<file path="src/rtl/sharpe_pkg.sv">
// sharpe_pkg: shared types and constants for the Sharpe-ratio selector.
//   sel_state_e : selector FSM states (idle / hold current best / challenge in progress).
//   DIR_*       : encodings of the out_dir compare result.
package sharpe_pkg;

  typedef enum logic [1:0] {
    StIdle      = 2'd0,
    StHold      = 2'd1,
    StChallenge = 2'd2
  } sel_state_e;

  localparam logic [1:0] DIR_EQ    = 2'b00;
  localparam logic [1:0] DIR_UP    = 2'b01;
  localparam logic [1:0] DIR_DN    = 2'b10;
  localparam logic [1:0] DIR_FIRST = 2'b11;

endpackage

</file>
<file path="src/rtl/sharpe_cmp.sv">
// sharpe_cmp: combinational compare of a new Sharpe sample.
//   i_new     : new sample value
//   i_old     : previous value stored for the same channel
//   i_old_vld : i_old is meaningful (channel has been seen before)
//   i_best    : current best value (before this update)
//   o_dir     : new-vs-old result (DIR_EQ / DIR_UP / DIR_DN / DIR_FIRST)
//   o_qual    : i_new >= i_best + HYST, evaluated without wrap
module sharpe_cmp
  import sharpe_pkg::*;
#(
  parameter int unsigned W    = 8,
  parameter int unsigned HYST = 2
) (
  input  logic [W-1:0] i_new,
  input  logic [W-1:0] i_old,
  input  logic         i_old_vld,
  input  logic [W-1:0] i_best,
  output logic [1:0]   o_dir,
  output logic         o_qual
);

  logic [W:0] w_thr;

  // One extra bit keeps the margin add from wrapping; a threshold above 2^W-1
  // can never be met by a W-bit sample, so saturation needs no special case.
  assign w_thr  = {1'b0, i_best} + (W + 1)'(HYST);
  assign o_qual = ({1'b0, i_new} >= w_thr);

  always_comb begin
    o_dir = DIR_EQ;
    if (!i_old_vld) begin
      o_dir = DIR_FIRST;
    end else if (i_new > i_old) begin
      o_dir = DIR_UP;
    end else if (i_new < i_old) begin
      o_dir = DIR_DN;
    end
  end

endmodule

</file>
<file path="src/rtl/sharpe_selector.sv">
// sharpe_selector: multi-channel Sharpe-ratio comparator and best-strategy selector.
// Compile-time option: SHARPE_HYST_EN enables the HYST margin and CONFIRM count;
// without it the effective margin is 1 and any strictly greater sample switches at once.
// Ports:
//   clk, rst                        : clock, synchronous active-high reset
//   in_valid/in_ready/in_ch/in_sharpe : sample input handshake
//   out_valid/out_ready/out_ch/out_sharpe/out_dir : per-sample compare result
//   best_ch/best_sharpe/best_vld    : current best channel and its value
//   switch_pulse                    : one cycle high when best_ch is loaded or changes
module sharpe_selector
  import sharpe_pkg::*;
#(
  parameter int unsigned W       = 8,
  parameter int unsigned N       = 4,
  parameter int unsigned HYST    = 2,
  parameter int unsigned CONFIRM = 3
) (
  input  logic                 clk,
  input  logic                 rst,
  input  logic                 in_valid,
  output logic                 in_ready,
  input  logic [$clog2(N)-1:0] in_ch,
  input  logic [W-1:0]         in_sharpe,
  output logic                 out_valid,
  input  logic                 out_ready,
  output logic [$clog2(N)-1:0] out_ch,
  output logic [W-1:0]         out_sharpe,
  output logic [1:0]           out_dir,
  output logic [$clog2(N)-1:0] best_ch,
  output logic [W-1:0]         best_sharpe,
  output logic                 best_vld,
  output logic                 switch_pulse
);

  localparam int unsigned CW = $clog2(N);
  localparam bit ParamsOk = (N >= 2) && (CONFIRM >= 1) && (HYST < (1 << W));

  if (!ParamsOk) begin : g_param_check
    $error("sharpe_selector: invalid parameters");
  end

`ifdef SHARPE_HYST_EN
  localparam int unsigned HystEff = HYST;
  localparam int unsigned ConfEff = CONFIRM;
  localparam int unsigned CntW    = $clog2(ConfEff + 1);
`else
  localparam int unsigned HystEff = 1;
`endif

  // Handshake and channel decode
  logic w_acc, w_ch_ok, w_upd;

  assign in_ready = !out_valid || out_ready;
  assign w_acc    = in_valid && in_ready;
  assign w_ch_ok  = (32'(in_ch) < N);
  // Out-of-range channels are consumed but otherwise ignored.
  assign w_upd    = w_acc && w_ch_ok;

  // Per-channel table; valid bits gate the (unreset) values.
  logic [W-1:0] r_tab_val [N];
  logic [N-1:0] r_tab_vld;

  always_ff @(posedge clk) begin
    if (rst) begin
      r_tab_vld <= '0;
    end else if (w_upd) begin
      r_tab_val[in_ch] <= in_sharpe;
      r_tab_vld[in_ch] <= 1'b1;
    end
  end

  logic [1:0] w_dir;
  logic       w_qual;

  sharpe_cmp #(
    .W    (W),
    .HYST (HystEff)
  ) u_cmp (
    .i_new     (in_sharpe),
    .i_old     (r_tab_val[in_ch]),
    .i_old_vld (r_tab_vld[in_ch]),
    .i_best    (best_sharpe),
    .o_dir     (w_dir),
    .o_qual    (w_qual)
  );

  // Result register
  always_ff @(posedge clk) begin
    if (rst) begin
      out_valid  <= 1'b0;
      out_ch     <= '0;
      out_sharpe <= '0;
      out_dir    <= DIR_EQ;
    end else if (w_upd) begin
      out_valid  <= 1'b1;
      out_ch     <= in_ch;
      out_sharpe <= in_sharpe;
      out_dir    <= w_dir;
    end else if (out_ready) begin
      out_valid  <= 1'b0;
    end
  end

  // Selector FSM
  sel_state_e    r_state, w_state_d;
  logic [CW-1:0] w_best_ch_d;
  logic [W-1:0]  w_best_sharpe_d;
  logic          w_best_vld_d, w_pulse_d;
  logic          w_is_best;

  assign w_is_best = (in_ch == best_ch);

`ifdef SHARPE_HYST_EN
  logic [CW-1:0]   r_chal_ch, w_chal_ch_d;
  logic [CntW-1:0] r_cnt, w_cnt_d, w_cnt_inc;
  logic            w_is_chal, w_confirmed;

  assign w_is_chal   = (in_ch == r_chal_ch);
  assign w_cnt_inc   = r_cnt + CntW'(1);
  assign w_confirmed = (w_cnt_inc == CntW'(ConfEff));
`endif

  always_ff @(posedge clk) begin
    if (rst) begin
      r_state      <= StIdle;
      best_ch      <= '0;
      best_sharpe  <= '0;
      best_vld     <= 1'b0;
      switch_pulse <= 1'b0;
`ifdef SHARPE_HYST_EN
      r_chal_ch    <= '0;
      r_cnt        <= '0;
`endif
    end else begin
      r_state      <= w_state_d;
      best_ch      <= w_best_ch_d;
      best_sharpe  <= w_best_sharpe_d;
      best_vld     <= w_best_vld_d;
      switch_pulse <= w_pulse_d;
`ifdef SHARPE_HYST_EN
      r_chal_ch    <= w_chal_ch_d;
      r_cnt        <= w_cnt_d;
`endif
    end
  end

  always_comb begin
    w_state_d = r_state;
    if (w_upd) begin
      unique case (r_state)
        StIdle: w_state_d = StHold;
`ifdef SHARPE_HYST_EN
        StHold: begin
          if (!w_is_best && w_qual && (ConfEff > 1)) w_state_d = StChallenge;
        end
        StChallenge: begin
          if (!w_is_best && w_is_chal && (!w_qual || w_confirmed)) w_state_d = StHold;
        end
`else
        StHold: w_state_d = StHold;
`endif
        default: w_state_d = StIdle;
      endcase
    end
  end

  always_comb begin
    w_best_ch_d     = best_ch;
    w_best_sharpe_d = best_sharpe;
    w_best_vld_d    = best_vld;
    w_pulse_d       = 1'b0;
`ifdef SHARPE_HYST_EN
    w_chal_ch_d     = r_chal_ch;
    w_cnt_d         = r_cnt;
`endif
    if (w_upd) begin
      unique case (r_state)
        StIdle: begin
          w_best_ch_d     = in_ch;
          w_best_sharpe_d = in_sharpe;
          w_best_vld_d    = 1'b1;
          w_pulse_d       = 1'b1;
        end
        StHold: begin
          if (w_is_best) begin
            w_best_sharpe_d = in_sharpe;
          end else if (w_qual) begin
`ifdef SHARPE_HYST_EN
            if (ConfEff == 1) begin
              w_best_ch_d     = in_ch;
              w_best_sharpe_d = in_sharpe;
              w_pulse_d       = 1'b1;
            end else begin
              w_chal_ch_d = in_ch;
              w_cnt_d     = CntW'(1);
            end
`else
            w_best_ch_d     = in_ch;
            w_best_sharpe_d = in_sharpe;
            w_pulse_d       = 1'b1;
`endif
          end
        end
`ifdef SHARPE_HYST_EN
        StChallenge: begin
          if (w_is_best) begin
            w_best_sharpe_d = in_sharpe;
          end else if (w_is_chal) begin
            if (!w_qual) begin
              w_cnt_d = '0;
            end else if (w_confirmed) begin
              w_best_ch_d     = in_ch;
              w_best_sharpe_d = in_sharpe;
              w_pulse_d       = 1'b1;
              w_cnt_d         = '0;
            end else begin
              w_cnt_d = w_cnt_inc;
            end
          end else if (w_qual) begin
            // A stronger third channel takes over the challenge from scratch.
            w_chal_ch_d = in_ch;
            w_cnt_d     = CntW'(1);
          end
        end
`endif
        default: ;
      endcase
    end
  end

endmodule

</file>
<file path="config.mk">
export PLATFORM = ihp-sg13g2
export DESIGN_NAME = sharpe_selector
export DESIGN_NICKNAME = d
export VERILOG_FILES = /design/src/rtl/sharpe_pkg.sv /design/src/rtl/sharpe_cmp.sv /design/src/rtl/sharpe_selector.sv
export SDC_FILE = /design/constraint.sdc
export NUM_CORES = 1
export LEC_CHECK = 0
export BUFFER_PORTS_ARGS = -buffer_cell sg13g2_buf_2
export CAP_MARGIN = 20
export CORE_AREA = 24 24 125 128
export CTS_BUF_LIST = sg13g2_buf_8
export CTS_CLUSTER_DIAMETER = 30
export CTS_CLUSTER_SIZE = 8
export DETAILED_ROUTE_END_ITERATION = 7
export DIE_AREA = 0 0 149 152
export PLACE_DENSITY = 0.82
export SLEW_MARGIN = 20
export SYNTH_ARGS = -nofsm -noshare
export SYNTH_HDL_FRONTEND = slang
export SYNTH_SLANG_ARGS = --single-unit
</file>
<file path="constraint.sdc">
create_clock -name clk -period 1.85 [get_ports clk]
set_input_delay 0.37 -clock clk [delete_from_list [all_inputs] [get_ports clk]]
set_output_delay 0.37 -clock clk [all_outputs]
set_load 0.02 [all_outputs]
</file>
<file path="ihp-sg13g2_excerpts/config.mk">
# Excerpt of ihp-sg13g2/config.mk
# The design's config.mk overrides what is set with ?=.
export DONT_USE_CELLS += \
sg13g2_lgcp_1 \
sg13g2_sighold \
sg13g2_slgcp_1 \
sg13g2_dfrbp_2
export IO_PLACER_V ?= Metal2
export IO_PLACER_H ?= Metal3
export CORE_MARGIN ?= 17.5
export PLACE_DENSITY ?= 0.65
export MIN_ROUTING_LAYER    ?= Metal2
export MAX_ROUTING_LAYER    ?= Metal5
</file>
<file path="ihp-sg13g2_excerpts/tech.lef">
# Excerpt of ihp-sg13g2/lef/sg13g2_tech.lef
LAYER Metal2
  TYPE ROUTING ;
  DIRECTION VERTICAL ;
  PITCH 0.48 ;
  WIDTH 0.20 ;
END Metal2
LAYER Metal3
  TYPE ROUTING ;
  DIRECTION HORIZONTAL ;
  PITCH 0.42 ;
  WIDTH 0.20 ;
END Metal3
LAYER Metal4
  TYPE ROUTING ;
  DIRECTION VERTICAL ;
  PITCH 0.48 ;
  WIDTH 0.20 ;
END Metal4
LAYER Metal5
  TYPE ROUTING ;
  DIRECTION HORIZONTAL ;
  PITCH 0.42 ;
  WIDTH 0.20 ;
END Metal5
# Excerpt of ihp-sg13g2/lef/sg13g2_stdcell.lef
SITE CoreSite
  CLASS CORE ;
  SIZE 0.48 BY 3.78 ;
END CoreSite
</file>
<file path="ihp-sg13g2_excerpts/setRC.tcl">
# Excerpt of ihp-sg13g2/setRC.tcl
# kohm/um and pF/um, for estimates until the routed wires are extracted.
set_layer_rc -layer Metal2 -resistance 2.53519E-03 -capacitance 1.69121E-04
set_layer_rc -layer Metal3 -resistance 1.54329E-03 -capacitance 1.82832E-04
set_layer_rc -layer Metal4 -resistance 6.31424E-04 -capacitance 1.66454E-04
set_layer_rc -layer Metal5 -resistance 6.84051E-04 -capacitance 8.57431E-05
set_wire_rc -signal -resistance 2.07259E-03 -capacitance 1.73072E-04
set_wire_rc -clock -resistance 2.48603E-03 -capacitance 1.44812E-04
</file>
<file path="ihp-sg13g2_excerpts/cells.lib">
/* Parts of the Liberty data used for synthesis and timing (excerpt, values as in the source).
   Cells: for some kinds of gate, the type with the most instances after synthesis (run 1). It also
   covers part of the worst setup path after synthesis (run 1). Some of that path's arcs have their
   delay table, with only the index points near the path's slews and loads. Of an arc's conditions,
   only those that set its delay on the path are kept. Further tables are examples, with their first
   few index points only. Everything else is left out. */
/* ihp-sg13g2/lib/sg13g2_stdcell_typ_1p20V_25C.lib */
library (sg13g2_stdcell_typ_1p20V_25C) {
  delay_model : table_lookup;
  capacitive_load_unit (1,pf);
  leakage_power_unit : "1pW";
  time_unit : "1ns";
  voltage_unit : "1V";
  input_threshold_pct_fall : 50;
  input_threshold_pct_rise : 50;
  nom_temperature : 25;
  nom_voltage : 1.2;
  output_threshold_pct_fall : 50;
  output_threshold_pct_rise : 50;
  slew_lower_threshold_pct_fall : 20;
  slew_lower_threshold_pct_rise : 20;
  slew_upper_threshold_pct_fall : 80;
  slew_upper_threshold_pct_rise : 80;
  operating_conditions (sg13g2_stdcell_typ_1p20V_25C) {
    process : 1;
    temperature : 25;
    voltage : 1.2;
  }
  power_lut_template (POWER_7x7ds1) {
    variable_1 : input_transition_time;
    variable_2 : total_output_net_capacitance;
  }
  lu_table_template (TIMING_DELAY_7x7ds1) {
    variable_1 : input_net_transition;
    variable_2 : total_output_net_capacitance;
  }
  power_lut_template (passive_POWER_7x1ds1) {
    variable_1 : input_transition_time;
  }
  cell (sg13g2_a21oi_1) {
    area : 9.072;
    cell_leakage_power : 114.477;
    pin (Y) {
      direction : "output";
      function : "!((A1*A2)+B1)";
    }
    pin (A1) {
      direction : "input";
      capacitance : 0.00301392;
    }
    pin (A2) {
      direction : "input";
      capacitance : 0.00304949;
    }
    pin (B1) {
      direction : "input";
      capacitance : 0.00287829;
    }
  }
  cell (sg13g2_a221oi_1) {
    area : 14.5152;
    pin (Y) {
      direction : "output";
      function : "!((A1*A2)+(B1*B2)+C1)";
      timing () {
        related_pin : "A2";
        timing_sense : negative_unate;
        timing_type : combinational;
        when : "(A1 * !B1 * !B2 * !C1)";
        cell_fall (TIMING_DELAY_7x7ds1) {
          index_1 ("0.0966, 0.174");
          index_2 ("0.001, 0.0234");
          values ( \
            "0.0883934, 0.192661", \
            "0.112074, 0.226075" \
          );
        }
      }
    }
    pin (A1) {
      direction : "input";
      capacitance : 0.00296655;
    }
    pin (A2) {
      direction : "input";
      capacitance : 0.00300247;
    }
    pin (B1) {
      direction : "input";
      capacitance : 0.00292453;
    }
    pin (B2) {
      direction : "input";
      capacitance : 0.00302059;
    }
    pin (C1) {
      direction : "input";
      capacitance : 0.0028559;
    }
  }
  cell (sg13g2_buf_8) {
    area : 23.5872;
    pin (X) {
      direction : "output";
      function : "A";
      timing () {
        related_pin : "A";
        timing_sense : positive_unate;
        timing_type : combinational;
        cell_rise (TIMING_DELAY_7x7ds1) {
          index_1 ("0.0186, 0.0966");
          index_2 ("0.001, 0.1872, 0.312");
          values ( \
            "0.0558704, 0.128711, 0.172578", \
            "0.0936785, 0.167695, 0.211413" \
          );
        }
      }
    }
    pin (A) {
      direction : "input";
      capacitance : 0.00856578;
    }
  }
  cell (sg13g2_dfrbpq_1) {
    area : 48.9888;
    cell_leakage_power : 510.516;
    pin (Q) {
      direction : "output";
      function : "IQ";
    }
    pin (CLK) {
      direction : "input";
      capacitance : 0.00276968;
      internal_power () {
        rise_power (passive_POWER_7x1ds1) {
          index_1 ("0.0186, 0.0966, 0.174");
          values ( \
            "0.0110468, 0.0106605, 0.0106869" \
          );
        }
      }
    }
    pin (D) {
      direction : "input";
      capacitance : 0.00141962;
    }
    pin (RESET_B) {
      direction : "input";
      capacitance : 0.00508666;
    }
    ff (IQ,IQN) {
      clear : "RESET_B'";
      clocked_on : "CLK";
      next_state : "D";
    }
  }
  cell (sg13g2_mux2_1) {
    area : 18.144;
    cell_leakage_power : 246.339;
    pin (X) {
      direction : "output";
      function : "(!S*A0)+(S*A1)";
      internal_power () {
        related_pin : "S";
        rise_power (POWER_7x7ds1) {
          index_1 ("0.0186, 0.0966");
          index_2 ("0.001, 0.0234");
          values ( \
            "0.00907677, 0.00945737", \
            "0.00898543, 0.00934673" \
          );
        }
      }
    }
    pin (A0) {
      direction : "input";
      capacitance : 0.00278055;
    }
    pin (A1) {
      direction : "input";
      capacitance : 0.00288461;
    }
    pin (S) {
      direction : "input";
      capacitance : 0.00505031;
    }
  }
  cell (sg13g2_mux4_1) {
    area : 38.1024;
    pin (X) {
      direction : "output";
      function : "(A0*(!S0*!S1))+(A1*(S0*!S1))+(A2*(!S0*S1))+(A3*(S0*S1))";
      timing () {
        related_pin : "S0";
        timing_sense : negative_unate;
        timing_type : combinational;
        when : "(A2 * !A3 * S1)";
        cell_fall (TIMING_DELAY_7x7ds1) {
          index_1 ("0.0186, 0.0966");
          index_2 ("0.001, 0.0234");
          values ( \
            "0.194835, 0.275779", \
            "0.234428, 0.315231" \
          );
        }
      }
    }
    pin (A0) {
      direction : "input";
      capacitance : 0.0027824;
    }
    pin (A1) {
      direction : "input";
      capacitance : 0.00275974;
    }
    pin (A2) {
      direction : "input";
      capacitance : 0.00278105;
    }
    pin (A3) {
      direction : "input";
      capacitance : 0.00284281;
    }
    pin (S0) {
      direction : "input";
      capacitance : 0.00824878;
    }
    pin (S1) {
      direction : "input";
      capacitance : 0.00501805;
    }
  }
  cell (sg13g2_nand2_1) {
    area : 7.2576;
    cell_leakage_power : 81.2456;
    pin (Y) {
      direction : "output";
      function : "!(A*B)";
    }
    pin (A) {
      direction : "input";
      capacitance : 0.00288593;
    }
    pin (B) {
      direction : "input";
      capacitance : 0.00297812;
    }
  }
  cell (sg13g2_nor3_1) {
    area : 9.072;
    pin (Y) {
      direction : "output";
      function : "!(A+B+C)";
      timing () {
        related_pin : "A";
        timing_sense : negative_unate;
        timing_type : combinational;
        cell_fall (TIMING_DELAY_7x7ds1) {
          index_1 ("0.0966, 0.174");
          index_2 ("0.001, 0.0234");
          values ( \
            "0.0590057, 0.125673", \
            "0.0774816, 0.161785" \
          );
        }
      }
    }
    pin (A) {
      direction : "input";
      capacitance : 0.00301098;
    }
    pin (B) {
      direction : "input";
      capacitance : 0.00302226;
    }
    pin (C) {
      direction : "input";
      capacitance : 0.00289876;
    }
  }
  cell (sg13g2_xnor2_1) {
    area : 14.5152;
    pin (Y) {
      direction : "output";
      function : "!(A^B)";
      timing () {
        related_pin : "B";
        timing_sense : positive_unate;
        timing_type : combinational;
        when : "A";
        cell_fall (TIMING_DELAY_7x7ds1) {
          index_1 ("0.0186, 0.0966");
          index_2 ("0.001, 0.0234");
          values ( \
            "0.0719399, 0.16319", \
            "0.103958, 0.197621" \
          );
        }
      }
    }
    pin (A) {
      direction : "input";
      capacitance : 0.00562179;
    }
    pin (B) {
      direction : "input";
      capacitance : 0.00508831;
    }
  }
}
</file>
# Yosys cells after proc, flatten, opt, wreduce, memory -nomap -nowiden
# Memories as Yosys holds them, arrays and structs flattened.
# Index checks and enable logic that the tools add are counted.
[op_classes]
n_lt_le_gt_ge = 5
reduce_logical = 12
eq_ne = 5
n_mux = 22
n_addsub = 1
n_bitwise = 2
[ops]
columns = ["cell", "n"]
rows = [
  ["2-to-1 mux 8 bit", 2],
  ["case mux 8 bit (2 select lines)", 1],
  ["2-to-1 mux 1 bit", 10],
  ["2-to-1 mux 2 bit", 5],
  ["adder 8 x 1 -> 9 bit, second input constant", 1],
  ["greater-or-equal comparator 8 x 9 -> 1 bit", 1],
  ["greater-than comparator 8 bit", 1],
  ["< comparator 8 bit", 1],
  ["bitwise OR 4 bit", 1],
  ["case mux 2 bit (2 select lines)", 1],
  ["AND reduction 4 bit", 1],
  ["nonzero test 2 bit", 2],
  ["OR reduction 2 bit", 2],
  ["< comparator 2 x 3 -> 1 bit, second input constant", 1],
  ["!= test 3 x 2 -> 1 bit, second input constant", 1],
  ["AND reduction 3 bit", 1],
  ["binary-select mux 1 bit (select 2 bit)", 1],
  ["demux 1 bit (select 2 bit)", 1],
  ["equality test 2 x 1 -> 1 bit, second input constant", 1],
  ["equality test 2 bit", 1],
  ["greater-or-equal comparator 2 x 1 -> 1 bit, second input constant", 1],
  ["logical AND 1 bit", 2],
  ["zero test 2 bit", 1],
  ["!= test 2 x 1 -> 1 bit, second input constant", 1],
  ["other kinds (6)", 6],
]
[word_totals]
regBits = 31
ram_bits = 32
n_memories = 1
wordCells = 58
[memory_table]
columns = ["name", "words", "word_bits", "read_ports", "rd_ports_with_merged_regs", "write_ports", "line", "rtl"]
rows = [
  ["r_tab_val", 4, 8, 1, 0, 1, "sharpe_selector.sv:60", "logic [W-1:0] r_tab_val [N];"],
]

# Logic depth before layout (Yosys ltp)
# Gate-level depths: netlist (run 1).
[depth]
depth_word = 6
depth_mapped = 10

# By module
# Synthesis (run 1) repeated with hierarchy kept, for this count alone.
[unflattened]
cells_unflattened = 296
hier_area_um2 = 5764.3
[modules_own_cells]
columns = ["module", "area_per_inst_um2", "n_inst", "cells_each"]
rows = [
  ["sharpe_selector", 5024.1, 1, 222],
  ["sharpe_cmp", 740.2, 1, 74],
]

# Worst setup path after synthesis (run 1)
# OpenSTA, ideal clock, no wires.
[synth_path]
path_type = "input-to-reg"
startpoint = "in in_ch[1]"
endpoint = "reg out_dir[1]"
cell_stages = 9
slack_ns = 0.328
n_path_buf = 1
t_arrival_ns = 1.396
setup_ns = 0.125
required_time_ns = 1.725
cell_sequence = "buf_8 -> mux4_1 -> xnor2_1 -> nor4_2 -> a221oi_1 -> nor4_1 -> nor3_1 -> nor2_1 -> nor3_1"
[synth_between]
elab_chain_len = 5
elab_cells_between_ends = 8
cone_classes = "order compare: 2; mux: 5; memory: 1"
[synth_lines]
columns = ["item", "line", "rtl"]
rows = [
  ["from (decl)", "sharpe_selector.sv:22", "input logic [$clog2(N)-1:0] in_ch,"],
  ["memory read (4 x 8 bit)", "-", ""],
  ["< comparator 8 bit", "sharpe_cmp.sv:35", "end else if (i_new < i_old) begin"],
  ["2-to-1 mux 2 bit", "sharpe_cmp.sv:35", ""],
  ["2-to-1 mux 2 bit", "sharpe_cmp.sv:33", "end else if (i_new > i_old) begin"],
  ["2-to-1 mux 2 bit *", "sharpe_cmp.sv:31", "if (!i_old_vld) begin"],
  ["to (signal assigned)", "sharpe_selector.sv:98", "out_dir <= w_dir;"],
  ["to (decl)", "sharpe_selector.sv:28", "output logic [1:0] out_dir,"],
]
# Every way passes the cells marked *; elsewhere a longest branch is shown, timed or not. The select of a mux whose other input is x is not followed.
# A chain may end at the register's enable or synchronous reset.

# Final worst setup path (run 1)
[layout_path]
startpoint = "reg best_sharpe[1]"
endpoint = "reg best_sharpe[5]"
[layout_between]
elab_chain_len = 4
[layout_lines]
columns = ["item", "line", "rtl"]
rows = [
  ["from (decl)", "sharpe_selector.sv:30", "output logic [W-1:0] best_sharpe,"],
  ["from (signal assigned)", "sharpe_selector.sv:137", "best_sharpe <= w_best_sharpe_d;"],
  ["adder 8 x 1 -> 9 bit", "sharpe_cmp.sv:26", "assign w_thr = {1'b0, i_best} + (W + 1)'(HYST);"],
  ["greater-or-equal comparator 8 x 9 -> 1 bit", "sharpe_cmp.sv:27", "assign o_qual = ({1'b0, i_new} >= w_thr);"],
  ["!= test 3 x 2 -> 1 bit (no line)", "-", ""],
  ["AND reduction 3 bit (no line)", "-", ""],
]
# Every way passes these cells.

# The excerpt's cells in the synthesized netlist (run 1)
[synth_cells_by_type]
columns = ["cell", "n", "total_area_um2"]
rows = [
  ["dfrbpq_1", 62, 3037.3],
  ["nand2_1", 37, 268.5],
  ["mux2_1", 33, 598.8],
  ["a21oi_1", 23, 208.7],
  ["mux4_1", 9, 342.9],
  ["xnor2_1", 7, 101.6],
  ["a221oi_1", 4, 58.1],
  ["nor3_1", 3, 27.2],
  ["buf_8", 1, 23.6],
  ["types not in the excerpt (21)", 131, 1143.0],
  ["total", 310, 5809.7],
]

# Cell delays on the worst setup path before layout (run 1)
# OpenSTA, ideal clock, no wires.
[synth_path_start]
path_type = "input-to-reg"
port_arrival_ns = 0.3700
[synth_arcs]
columns = ["cell", "arc", "edges", "in_slew_ns", "load_pF", "arc_delay_ns", "t_out_ns"]
rows = [
  ["buf_8", "A -> X", "rise -> rise", 0.0000, 0.0715, 0.0743, 0.4443],
  ["mux4_1", "S0 -> X", "rise -> fall", 0.0478, 0.0073, 0.2325, 0.6768],
  ["xnor2_1", "B -> Y", "fall -> fall", 0.0517, 0.0058, 0.1054, 0.7822],
  ["nor4_2", "A -> Y", "fall -> rise", 0.0565, 0.0060, 0.1538, 0.9360],
  ["a221oi_1", "A2 -> Y", "rise -> fall", 0.1142, 0.0060, 0.1174, 1.0534],
  ["nor4_1", "B -> Y", "fall -> rise", 0.0902, 0.0030, 0.1576, 1.2110],
  ["nor3_1", "A -> Y", "rise -> fall", 0.1166, 0.0061, 0.0800, 1.2910],
  ["nor2_1", "A -> Y", "fall -> rise", 0.0526, 0.0030, 0.0643, 1.3553],
  ["nor3_1", "B -> Y", "rise -> fall", 0.0534, 0.0014, 0.0410, 1.3964],
]
[synth_capture]
t_arrival_ns = 1.3964
required_time_ns = 1.7246
slack_ns = 0.3282

==> results of run 1 <==
==> area by class of cell <==
class                           instances  area, um^2
Sequential cell                        62        3040
Fill cell                             455        2840
Multi-Input combinational cell        212        2510
Timing Repair Buffer                   66         568
Tie cell                               62         450
Clock buffer                           17         401
Inverter                               15        83.5
Clock inverter                          2        10.9
==> registers in the layout, summed over array words and instances (netlist names) <==
signal        cells
switch_pulse      1
best_vld          1
best_ch           2
r_state           1
out_valid         1
r_tab_val        32
out_sharpe        8
r_tab_vld         4
best_sharpe       8
out_ch            2
out_dir           2
==> report_power, final <==
group,total [mW],internal [mW],switching (mW)
logic,0.445,0.225,0.219
registers,2.13,2.06,0.0724
clock network,1.04,0.669,0.367
==> cell families after synthesis <==
| family | share of synthesized area (%) |
|---|---|
| multiplexers | 16.2 |
| XOR/XNOR | 1.75 |
| flip-flops | 52.3 |
| other | 0.125 |
| buffers and inverters | 4.34 |
| AND/OR/NAND/NOR | 17.1 |
| AO/OA/AOI/OAI | 8.15 |
==> metal layers <==
| layer | vias up | routed length, um | global-route usage (%) |
|---|---|---|---|
| Metal5 | - | 0 | 0 |
| Metal4 | 0 | 597 | 0.316 |
| Metal1 | 1313 | - | - |
| Metal3 | 77 | 4610 | 10.6 |
| Metal2 | 1121 | 5670 | 17.9 |
==> through the flow <==
stage	cells	hold WS, ns
finish	436	0.286
global route	436	0.301
floorplan	371	0.262
global placement	417	0.276
CTS	436	0.286
detailed placement	417	0.281
==> path summary, 6_finish.rpt <==
| path | end | slack [ns] | cells after the start |
|---|---|---|---|
| worst min register to register | best_vld$_SDFFE_PP0P_ | 0.29 | 2 |
| worst max register to register | best_sharpe[5]$_SDFFE_PP0P_ | 0.26 | 9 |
| worst min-delay path | best_vld$_SDFFE_PP0P_ | 0.29 | 2 |
| worst max-delay path | best_sharpe[5]$_SDFFE_PP0P_ | 0.26 | 9 |
==> critical path, cell delays in order, from the launching register on <==
cell and delay, ns:
dfrbpq_1 0.25, and2_1 0.15, mux2_1 0.17, a221oi_1 0.16, nor4_1 0.09, o21ai_1 0.14, nand3_1 0.16, a21oi_2 0.10
buf_8 0.11, mux2_1 0.16
==> placed cells by master (no fill, tap or decap), drive strengths merged, types with 3 or more instances in the layout <==
cell type  synthesis  final
and2               5      5
a221oi             4      4
or2                4      4
buf               20     83
inv               15     17
dfrbpq            62     62
nor2b             16     16
o21ai             20     20
a21oi             24     24
nor4               5      5
mux4               9      9
nand3b             5      5
xnor2              7      7
nor3               3      3
nor2              20     20
nand2             38     38
mux2              33     33
nand2b            12     12
tiehi              1     62
==> summary.md, run 1 <==
| Metric | Value |
|---|---|
| Slew HR | between 80% and 90% |
| Area grow syn2layout | 21.6% |
| Tap Cells | 0 |
| Total grt overflow | 0 |
| Die X-Extent | 149 um |
| Ports | 40 |
| Post-CTS setup buffers | 0 |
| Tcrit/Tclk final | 86.1% |
| Setup TNS | 0 ns |
| PortBufs | 39 |
| Final WS setup | roughly 0.26 ns |
| Initial Util | about three fifths |
| Pre-CTS setup slack | between 0.09 and 0.1 ns |
| Clock Tree Buf Depth | 2 |
| Core area | 9910 um^2 |
| Worst EP arrival | between 1.5 and 2 ns |
| CP Max Fanout | 8 |
| Total global-route track usage | 7.03% |
| WL per Instance | 24.9 um |
| Largest net degree at the start of global routing | 17 |
| Crit end category | register |
| Tot Pwr | ~3.6 mW |
| Avg Cell Area, Syn | between 15 and 20 um^2 |
| Synth top area share | about 52% |
| Worst-Skew Late Latency | ~0.22 ns |
| Failing checks | max-fanout violations |
| Clock sinks | 62 |
| FF-to-FF Start | best_sharpe[1]$_SDFFE_PP0P_ |
| Cts bufs inserted | 17 |
| Synth area leader | dfrbpq_1 |
| Clock Pin Slew Worst Setup and Hold Paths | about 0.03 ns |
| Pins over their fanout limit | 1 |
| Nets | 450 |
| Top post-synthesis cells by area | dfrbpq_1, mux2_1, mux4_1, nand2_1, a21oi_1 |
| Least-Margin Pin Slew | roughly 0.30 ns |
| # setup viols final | 0 |
| Min Tclk post-route | 1.59 ns |
| DR iter-0 viols | 142 |
| Row Count | 26 |
| Synth Register Bits | between 60 and 70 |
| Fraction of layout cells with a size suffix above 1 | 14.7% |
| Top FF cell, synth | dfrbpq_1 |
| Top-count cell post-synth | dfrbpq_1 |
| Fin. Hold Viols | 0 |
| DP HPWL | around 8.3 mm |
| RSZ-0062 raised after global routing | no |
| Initial antenna violation count | 0 |
| Max cap viols | 0 |
| Cell count after synthesis | a little over 300 |
| Number of global-route vias before repair | around 2,600 |
| Clock Tree Root | buf_8 |
| Die height | ~150 um |
| First-pass GRT wire length | approximately 18 mm |
| IR Drop Worst-Case VDD | ~4.5 mV |
| # resized after CTS | 0 |
| Gpl congestion | around 0.52 |
| Status | finished, violations left |
| CP required | between 1.5 and 2 ns |
| CP startpoint | best_sharpe[1]$_SDFFE_PP0P_ |
| Synth cell count leaders | dfrbpq_1, nand2_1, mux2_1 |
| Cell area after layout | approximately 7000 um^2 |
| Remaining DRCs | 0 |
| Pleak | 222 nW |
| Number of library cell types mapped by synthesis | 30 |
| Full die area | about 23,000 um^2 |
| Number of synthesis warnings | 1 |
| Hold_sp | best_vld$_SDFFE_PP0P_ |
| Pwr Density | between 500 and 600 nW/um^2 |
| Startpoint Class | register |
| Hold buffers post-CTS | 0 |
| Placed inst area | about 6700 um^2 |
| Antenna Nets Post-Route | 0 |
| TritonRoute pass-1 iters | 4 |
| CTS tree | done |
| Crit path kind | register to register |
| Hold crit path type | register to register |
| H-tree depth | 4 |
| Total wire length | approximately 11 mm |
| Sequential fraction of the synthesis area | between 50% and 60% |
| ANT cells | 0 |
| Via count | approximately 2,500 |
| Mapped Area | 5810 um^2 |
| Max-slew violation count | 0 |
| Final Skew | approximately 0.0030 ns |
| Number of vias per cell | 5.76 |
| Fmax | around 630 MHz |
| Fin util | a little under three quarters |
No activity file was read; power rests on OpenSTA's default activity.
==> run 2, diff against run 1 <==
--- a/config.mk
+++ b/config.mk
@@ -5,15 +5,15 @@
 export SDC_FILE = /design/constraint.sdc
 export NUM_CORES = 1
 export LEC_CHECK = 0
-export BUFFER_PORTS_ARGS = -buffer_cell sg13g2_buf_2
 export CAP_MARGIN = 20
-export CORE_AREA = 24 24 125 128
+export CORE_AREA = 24 24 124 127
 export CTS_BUF_LIST = sg13g2_buf_8
 export CTS_CLUSTER_DIAMETER = 30
 export CTS_CLUSTER_SIZE = 8
 export DETAILED_ROUTE_END_ITERATION = 7
-export DIE_AREA = 0 0 149 152
-export PLACE_DENSITY = 0.82
+export DIE_AREA = 0 0 148 151
+export DONT_BUFFER_PORTS = 1
+export PLACE_DENSITY = 0.79
 export SLEW_MARGIN = 20
 export SYNTH_ARGS = -nofsm -noshare
 export SYNTH_HDL_FRONTEND = slang
==> run 2 against run 1 <==
Net effect: the run still ends with max-fanout violations unresolved; worst hold slack got worse by 0.081 ns; fmax decreased by 5.4%; critical path depth decreased by 1; routed wire length decreased by 5.8%; clock power about the same; setup slack got worse by 0.092 ns; power decreased by 2.0%; clock skew about the same; final cell count decreased by 12%; non-clock buffer count decreased by 53; via count decreased by 8.4%; sequential cell count unchanged.
==> summary.md, run 2 (synthesis results as in run 1) <==
| Metric | Value |
|---|---|
| Crit-path max cell delay | 0.26 ns |
| Number of vias per cell | ~6.0 |
| First-pass GRT wire length | about 17 mm |
| Internal power | around 2.9 mW |
| Clock Tree Root | buf_8 |
| Fraction of layout cells with a size suffix above 1 | under 10% |
| Post-route worst hold slack | just over 0.2 ns |
| Worst-Skew Late Latency | 0.22 ns |
| Total wire length | approximately 10 mm |
| Worst EP arrival | between 1.5 and 2 ns |
| Max-slew violation count | 0 |
| IR Drop Worst-Case VDD | roughly 5.2 mV |
| Fmax | 593 MHz |
| RSZ-0062 raised after global routing | no |
| Sw Pwr | roughly 0.6 mW |
| Hold crit path type | primary input to register |
| Area grow syn2layout | 13.7% |
| Core area | 9810 um^2 |
| Via count | between 2,000 and 2,500 |
| Largest net degree at the start of global routing | 42 |
| Antenna Nets Post-Route | 0 |
| DR iter-0 viols | approximately 170 |
| Seq pwr share | a little over 60% |
| PortBufs | 0 |
| Failing checks | max-fanout violations |
| WL per Instance | 26.8 um |
| Final Skew | roughly 0.0028 ns |
| Max cap viols | 0 |
| Clock Tree Buf Depth | 2 |
| Die height | roughly 150 um |
| TritonRoute pass-1 iters | 4 |
| Die X-Extent | roughly 150 um |
| CTS tree | done |
| Metal2 wire length | 5.49 mm |
| Remaining DRCs | 0 |
| Initial Util | about three fifths |
| Fillers | 440 |
| Pleak | about 240 nW |
| Top cell by count, worst path | mux2_1 |
| Comb pwr share | about a tenth |
| H-tree depth | 4 |
| Cts bufs inserted | 17 |
| Ports | 40 |
| Initial antenna violation count | 0 |
| Sw frac | approximately 17% |
| Row Count | 26 |
| Pwr Density | around 540 nW/um^2 |
| Startpoint Class | register |
| Tot Pwr | between 3 and 4 mW |
| Register-to-Register Path Depth | 8 |
| Min Tclk post-route | roughly 1.7 ns |
| Total global-route track usage | under 10% |
| Clock share of power | 29.2% |
| Critical path cell sequence | and2_1 > mux2_1 > a221oi_1 > nor4_1 > o21ai_1 > nand3_1 > a21oi_2 > mux2_1 |
| Cell Count, Final, Fillers Out | 383 |
| Crit end category | register |
| Hold Path End | out_sharpe[5]$_SDFFE_PP0P_ |
| Nets | just under 400 |
| Routed wl Metal4 | 357 um |
| # setup viols final | 0 |
| Most frequent cells in the layout | dfrbpq_1, tiehi, nand2_1 |
| Crit path kind | register to register |
| Hold buffers post-CTS | 0 |
| R2r endpoint | best_sharpe[2]$_SDFFE_PP0P_ |
| DP Cell Count | between 300 and 400 |
| Full die area | between 20,000 and 25,000 um^2 |
| Critical Path Slowest Stage Cell | dfrbpq_1 |
| Largest regs | r_tab_val x32, best_sharpe x8, out_sharpe x8 |
| Number of global-route vias before repair | 2,510 |
| Clock sinks | 62 |
| Max Used Layer | Metal4 |
| CP Max Fanout | 8 |
| Fin. Hold Viols | 0 |
| Biggest register | r_tab_val |
| WP buf/inv | 0 |
| Hold Path Stages | 1 |
| Tcrit/Tclk final | around 90% |
| ANT cells | 0 |
| DP HPWL | 7.73 mm |
| CP required | approximately 2.0 ns |
| WL Metal3 | between 4 and 5 mm |
| FF-to-FF Start | best_sharpe[1]$_SDFFE_PP0P_ |
| Largest register FFs | 32 |
| Tap Cells | 0 |
| Gpl congestion | just over 0.5 |
| Pins over their fanout limit | 1 |
| Post-CTS setup buffers | 0 |
| Setup slack, reg-to-reg | about 0.16 ns |
| Total grt overflow | 0 |
| # resized after CTS | 0 |
| Clock Pin Slew Worst Setup and Hold Paths | 0.03 ns |
| Least-Margin Pin Slew | about 0.28 ns |
| Setup TNS | 0 ns |
| Slew HR | 88.7% |
| Hold_sp | rst |
| CP delay by family, top | compound AO/OA/AOI/OAI gates |
| Area occupied by registers | 3040 um^2 |
| Multi-input logic area | 2510 um^2 |
| Status | finished, violations left |
==> run 2: cell types whose count changed in the layout (fill, tap and decap cells not counted) <==
cell	before	now
buf_1	25	11
buf_8	18	17
buf_2	40	0
buf_4	0	2
==> run 2: worst max-delay path by stage <==
stage	startpoint	depth (start not counted)	slack, ns	to
5_1_grt	best_sharpe[2]$_SDFFE_PP0P_	7	0.06	best_sharpe[3]$_SDFFE_PP0P_
3_3_place_gp	in_ch[1]	8	0.24	out_dir[1]$_SDFFE_PP0P_
4_1_cts	best_sharpe[1]$_SDFFE_PP0P_	8	0.19	best_sharpe[2]$_SDFFE_PP0P_
6_report	best_sharpe[1]$_SDFFE_PP0P_	8	0.16	best_sharpe[2]$_SDFFE_PP0P_
3_5_place_dp	in_ch[1]	8	0.17	out_dir[1]$_SDFFE_PP0P_
2_1_floorplan	in_ch[1]	9	0.33	out_dir[1]$_SDFFE_PP0P_
==> run 2: worst register-to-register path: stages (launching register included) <==
cell and delay [ns]:
dfrbpq_1 0.26, and2_1 0.14, mux2_1 0.16, a221oi_1 0.15, nor4_1 0.09, o21ai_1 0.15
nand3_1 0.15, a21oi_2 0.25, mux2_1 0.22
==> run 2: final cells by class <==
type / instances / area share (%)
Clock buffer: 17 / 6.07
Clock inverter: 2 / 0.165
Inverter: 15 / 1.26
Multi-Input combinational cell: 212 / 38.0
Sequential cell: 62 / 46.0
Tie cell: 62 / 6.81
Timing Repair Buffer: 13 / 1.65
==> run 2: power by group through the flow <==
stage	sequential, mW	combinational [mW]	clock, mW
floorplan	2.14	0.314	0
global placement	2.16	0.336	0
detailed placement	2.17	0.348	0
CTS	2.15	0.352	1.05
global route	2.17	0.398	1.11
finish	2.15	0.356	1.03
==> run 2: per-layer routing <==
metal | GRT usage [%] | vias to the layer above
Metal3 | 10.6 | 56
Metal4 | 0.422 | 0
Metal1 | - | 1202
Metal5 | 0 | -
Metal2 | 17.3 | 1041
==> run 2: per-stage QoR <==
step | utilization [%] | area [um^2] | setup slack (ns)
CTS | 67.3 | 6600 | 0.191
floorplan | - | 6250 | 0.328
global route | 67.3 | 6600 | 0.0611
global placement | 63.1 | 6190 | 0.241
detailed placement | 63.1 | 6190 | 0.170
finish | 67.3 | 6600 | 0.165
==> run 3, diff against run 2 <==
==> constraint.sdc (replaced) <==
create_clock -name clk -period 1.85 [get_ports clk]
set_input_delay 0.4625 -clock clk [delete_from_list [all_inputs] [get_ports clk]]
set_output_delay 0.4625 -clock clk [all_outputs]
set_load 0.02 [all_outputs]
==> run 3 against run 2 <==
Net effect: the run still ends with max-fanout violations unresolved; sequential cell count is the same; power is essentially flat; die area unchanged; worst hold slack better by 0.078 ns; final cell count up 0.52%; routed wire length rose by 0.77%; clock skew grew 0.0046 ns; fmax down 1.9%.
==> summary.md, run 3 (synthesis results as in run 1) <==
| Metric | Value |
|---|---|
| Status | finished, violations left |
| Failing checks | max-fanout violations |
| Post-CTS setup buffers | 0 |
| Worst-Skew Late Latency | 0.23 ns |
| Cell Count, Final, Fillers Out | 385 |
| Initial Util | between 50 and 60% |
| Number of global-route vias before repair | approximately 2,400 |
| Total grt overflow | 0 |
| Remaining DRCs | 0 |
| Tcrit/Tclk final | between 90 and 100% |
| DR iter-0 viols | 145 |
| Antenna Nets Post-Route | 0 |
| CTS tree | done |
| Core area | between 9000 and 10,000 um^2 |
| Crit end category | register |
| Largest regs | r_tab_val x32, best_sharpe x8, out_sharpe x8 |
| H-tree depth | 4 |
| # setup viols final | 0 |
| CP required | 1.95 ns |
| Tap Cells | 0 |
| Hold buffers post-CTS | 0 |
| Largest net degree at the start of global routing | between 40 and 50 |
| Largest register FFs | 32 |
| DP Cell Count | 366 |
| TritonRoute pass-1 iters | 4 |
| DP HPWL | between 7 and 8 mm |
| Hold crit path type | register to register |
| Startpoint Class | register |
| IR Drop Worst-Case VDD | approximately 2.6 mV |
| Cts bufs inserted | 17 |
| Worst EP arrival | about 1.8 ns |
| # resized after CTS | 0 |
| Clock Tree Buf Depth | 2 |
| Sw Pwr | between 0.6 and 0.7 mW |
| Setup TNS | 0 ns |
| Total global-route track usage | 6.78% |
| Via count | approximately 2,300 |
| Pwr Density | 536 nW/um^2 |
| Total wire length | roughly 10 mm |
| CP Max Fanout | 8 |
| Clock Pin Slew Worst Setup and Hold Paths | ~0.03 ns |
| Ports | 40 |
| Die height | approximately 150 um |
| Max-slew violation count | 0 |
| Fmax | between 500 and 600 MHz |
| Die X-Extent | 148 um |
| Fin. Hold Viols | 0 |
| WL per Instance | around 27 um |
| RSZ-0062 raised after global routing | no |
| Most frequent cells in the layout | dfrbpq_1, tiehi, nand2_1 |
| Final WS setup | between 0.1 and 0.15 ns |
| Pleak | 240 nW |
| Full die area | around 22,000 um^2 |
| First-pass GRT wire length | 16.3 mm |
| Clock share of power | ~30% |
| Slew HR | between 80% and 90% |
| Min Tclk post-route | about 1.7 ns |
| PortBufs | 0 |
| Clock sinks | 62 |
| Gpl congestion | ~0.51 |
| Comb pwr share | about 10% |
| Internal power | roughly 2.9 mW |
| Sw frac | 17.5% |
| Final Skew | roughly 0.0075 ns |
| Least-Margin Pin Slew | 0.304 ns |
| Max cap viols | 0 |
| Area grow syn2layout | 13.7% |
| Crit path kind | register to register |
| Row Count | 26 |
| Number of vias per cell | about 6.0 |
| Seq pwr share | 60.8% |
| Pins over their fanout limit | 1 |
| Initial antenna violation count | 0 |
| Clock Tree Root | buf_8 |
| Nets | ~400 |
| Pre-CTS setup slack | just over 0.08 ns |
| ANT cells | 0 |
| Fraction of layout cells with a size suffix above 1 | 5.97% |
| Biggest register | r_tab_val |
[run 3: changes by cell type in the layout (fill, tap and decap cells not counted)]
| cell | before | now |
|---|---|---|
| buf_1 | 11 | 15 |
| buf_4 | 2 | 0 |
[run 3: metrics by stage]
stage / power (mW) / area, um^2 / utilization, % / hold slack (ns)
floorplan: 2.45 / 6250 / - / 0.262
global placement: 2.50 / 6190 / 63.1 / 0.271
detailed placement: 2.51 / 6190 / 63.1 / 0.280
CTS: 3.56 / 6600 / 67.3 / 0.285
global route: 3.67 / 6600 / 67.3 / 0.282
finish: 3.54 / 6600 / 67.3 / 0.283
[run 3: critical path: stages, from the launching register on]
cell and delay [ns]:
dfrbpq_1 0.25, and2_1 0.14, mux2_1 0.17, a221oi_1 0.18, nor4_1 0.10, o21ai_1 0.14, nand3_1 0.16, a21oi_2 0.24
mux2_1 0.21
[run 3: routing by layer]
| metal | part of all wire (%) | routed length [um] | up-vias | global-route usage (%) |
|---|---|---|---|---|
| Metal1 | - | - | 1210 | - |
| Metal2 | 56 | 5750 | 1064 | 17.7 |
| Metal3 | 42 | 4360 | 49 | 10.3 |
| Metal4 | 2.1 | 222 | 0 | 0 |
| Metal5 | 0 | 0 | - | 0 |
[run 3: layout make-up]
type / count / area, um^2
clock buffers: 17 / 401
clock inverters: 2 / 10.9
fillers: 454 / 3210
inverters: 15 / 83.5
multi-input cells: 212 / 2510
flip-flops and latches: 62 / 3040
tie cells: 62 / 450
repair buffers: 15 / 109
[run 3: final timing paths]
path | from | endpoint | slack (ns) | cells after the start
setup reg to reg | best_sharpe[0]$_SDFFE_PP0P_ | best_sharpe[1]$_SDFFE_PP0P_ | 0.13 | 8
setup / recovery | best_sharpe[0]$_SDFFE_PP0P_ | best_sharpe[1]$_SDFFE_PP0P_ | 0.13 | 8
hold reg to reg | r_tab_val[2][3]$_DFFE_PP_ | r_tab_val[2][3]$_DFFE_PP_ | 0.28 | 2
hold / removal | r_tab_val[2][3]$_DFFE_PP_ | r_tab_val[2][3]$_DFFE_PP_ | 0.28 | 2
[run 3: power by group through the flow]
| stage | clock [mW] | sequential (mW) | combinational, mW |
|---|---|---|---|
| final | 1.04 | 2.15 | 0.354 |
| after global routing | 1.11 | 2.17 | 0.392 |
| after CTS | 1.05 | 2.15 | 0.350 |
| after detailed placement | 0 | 2.17 | 0.346 |
| after global placement | 0 | 2.16 | 0.333 |
| after floorplan | 0 | 2.14 | 0.314 |
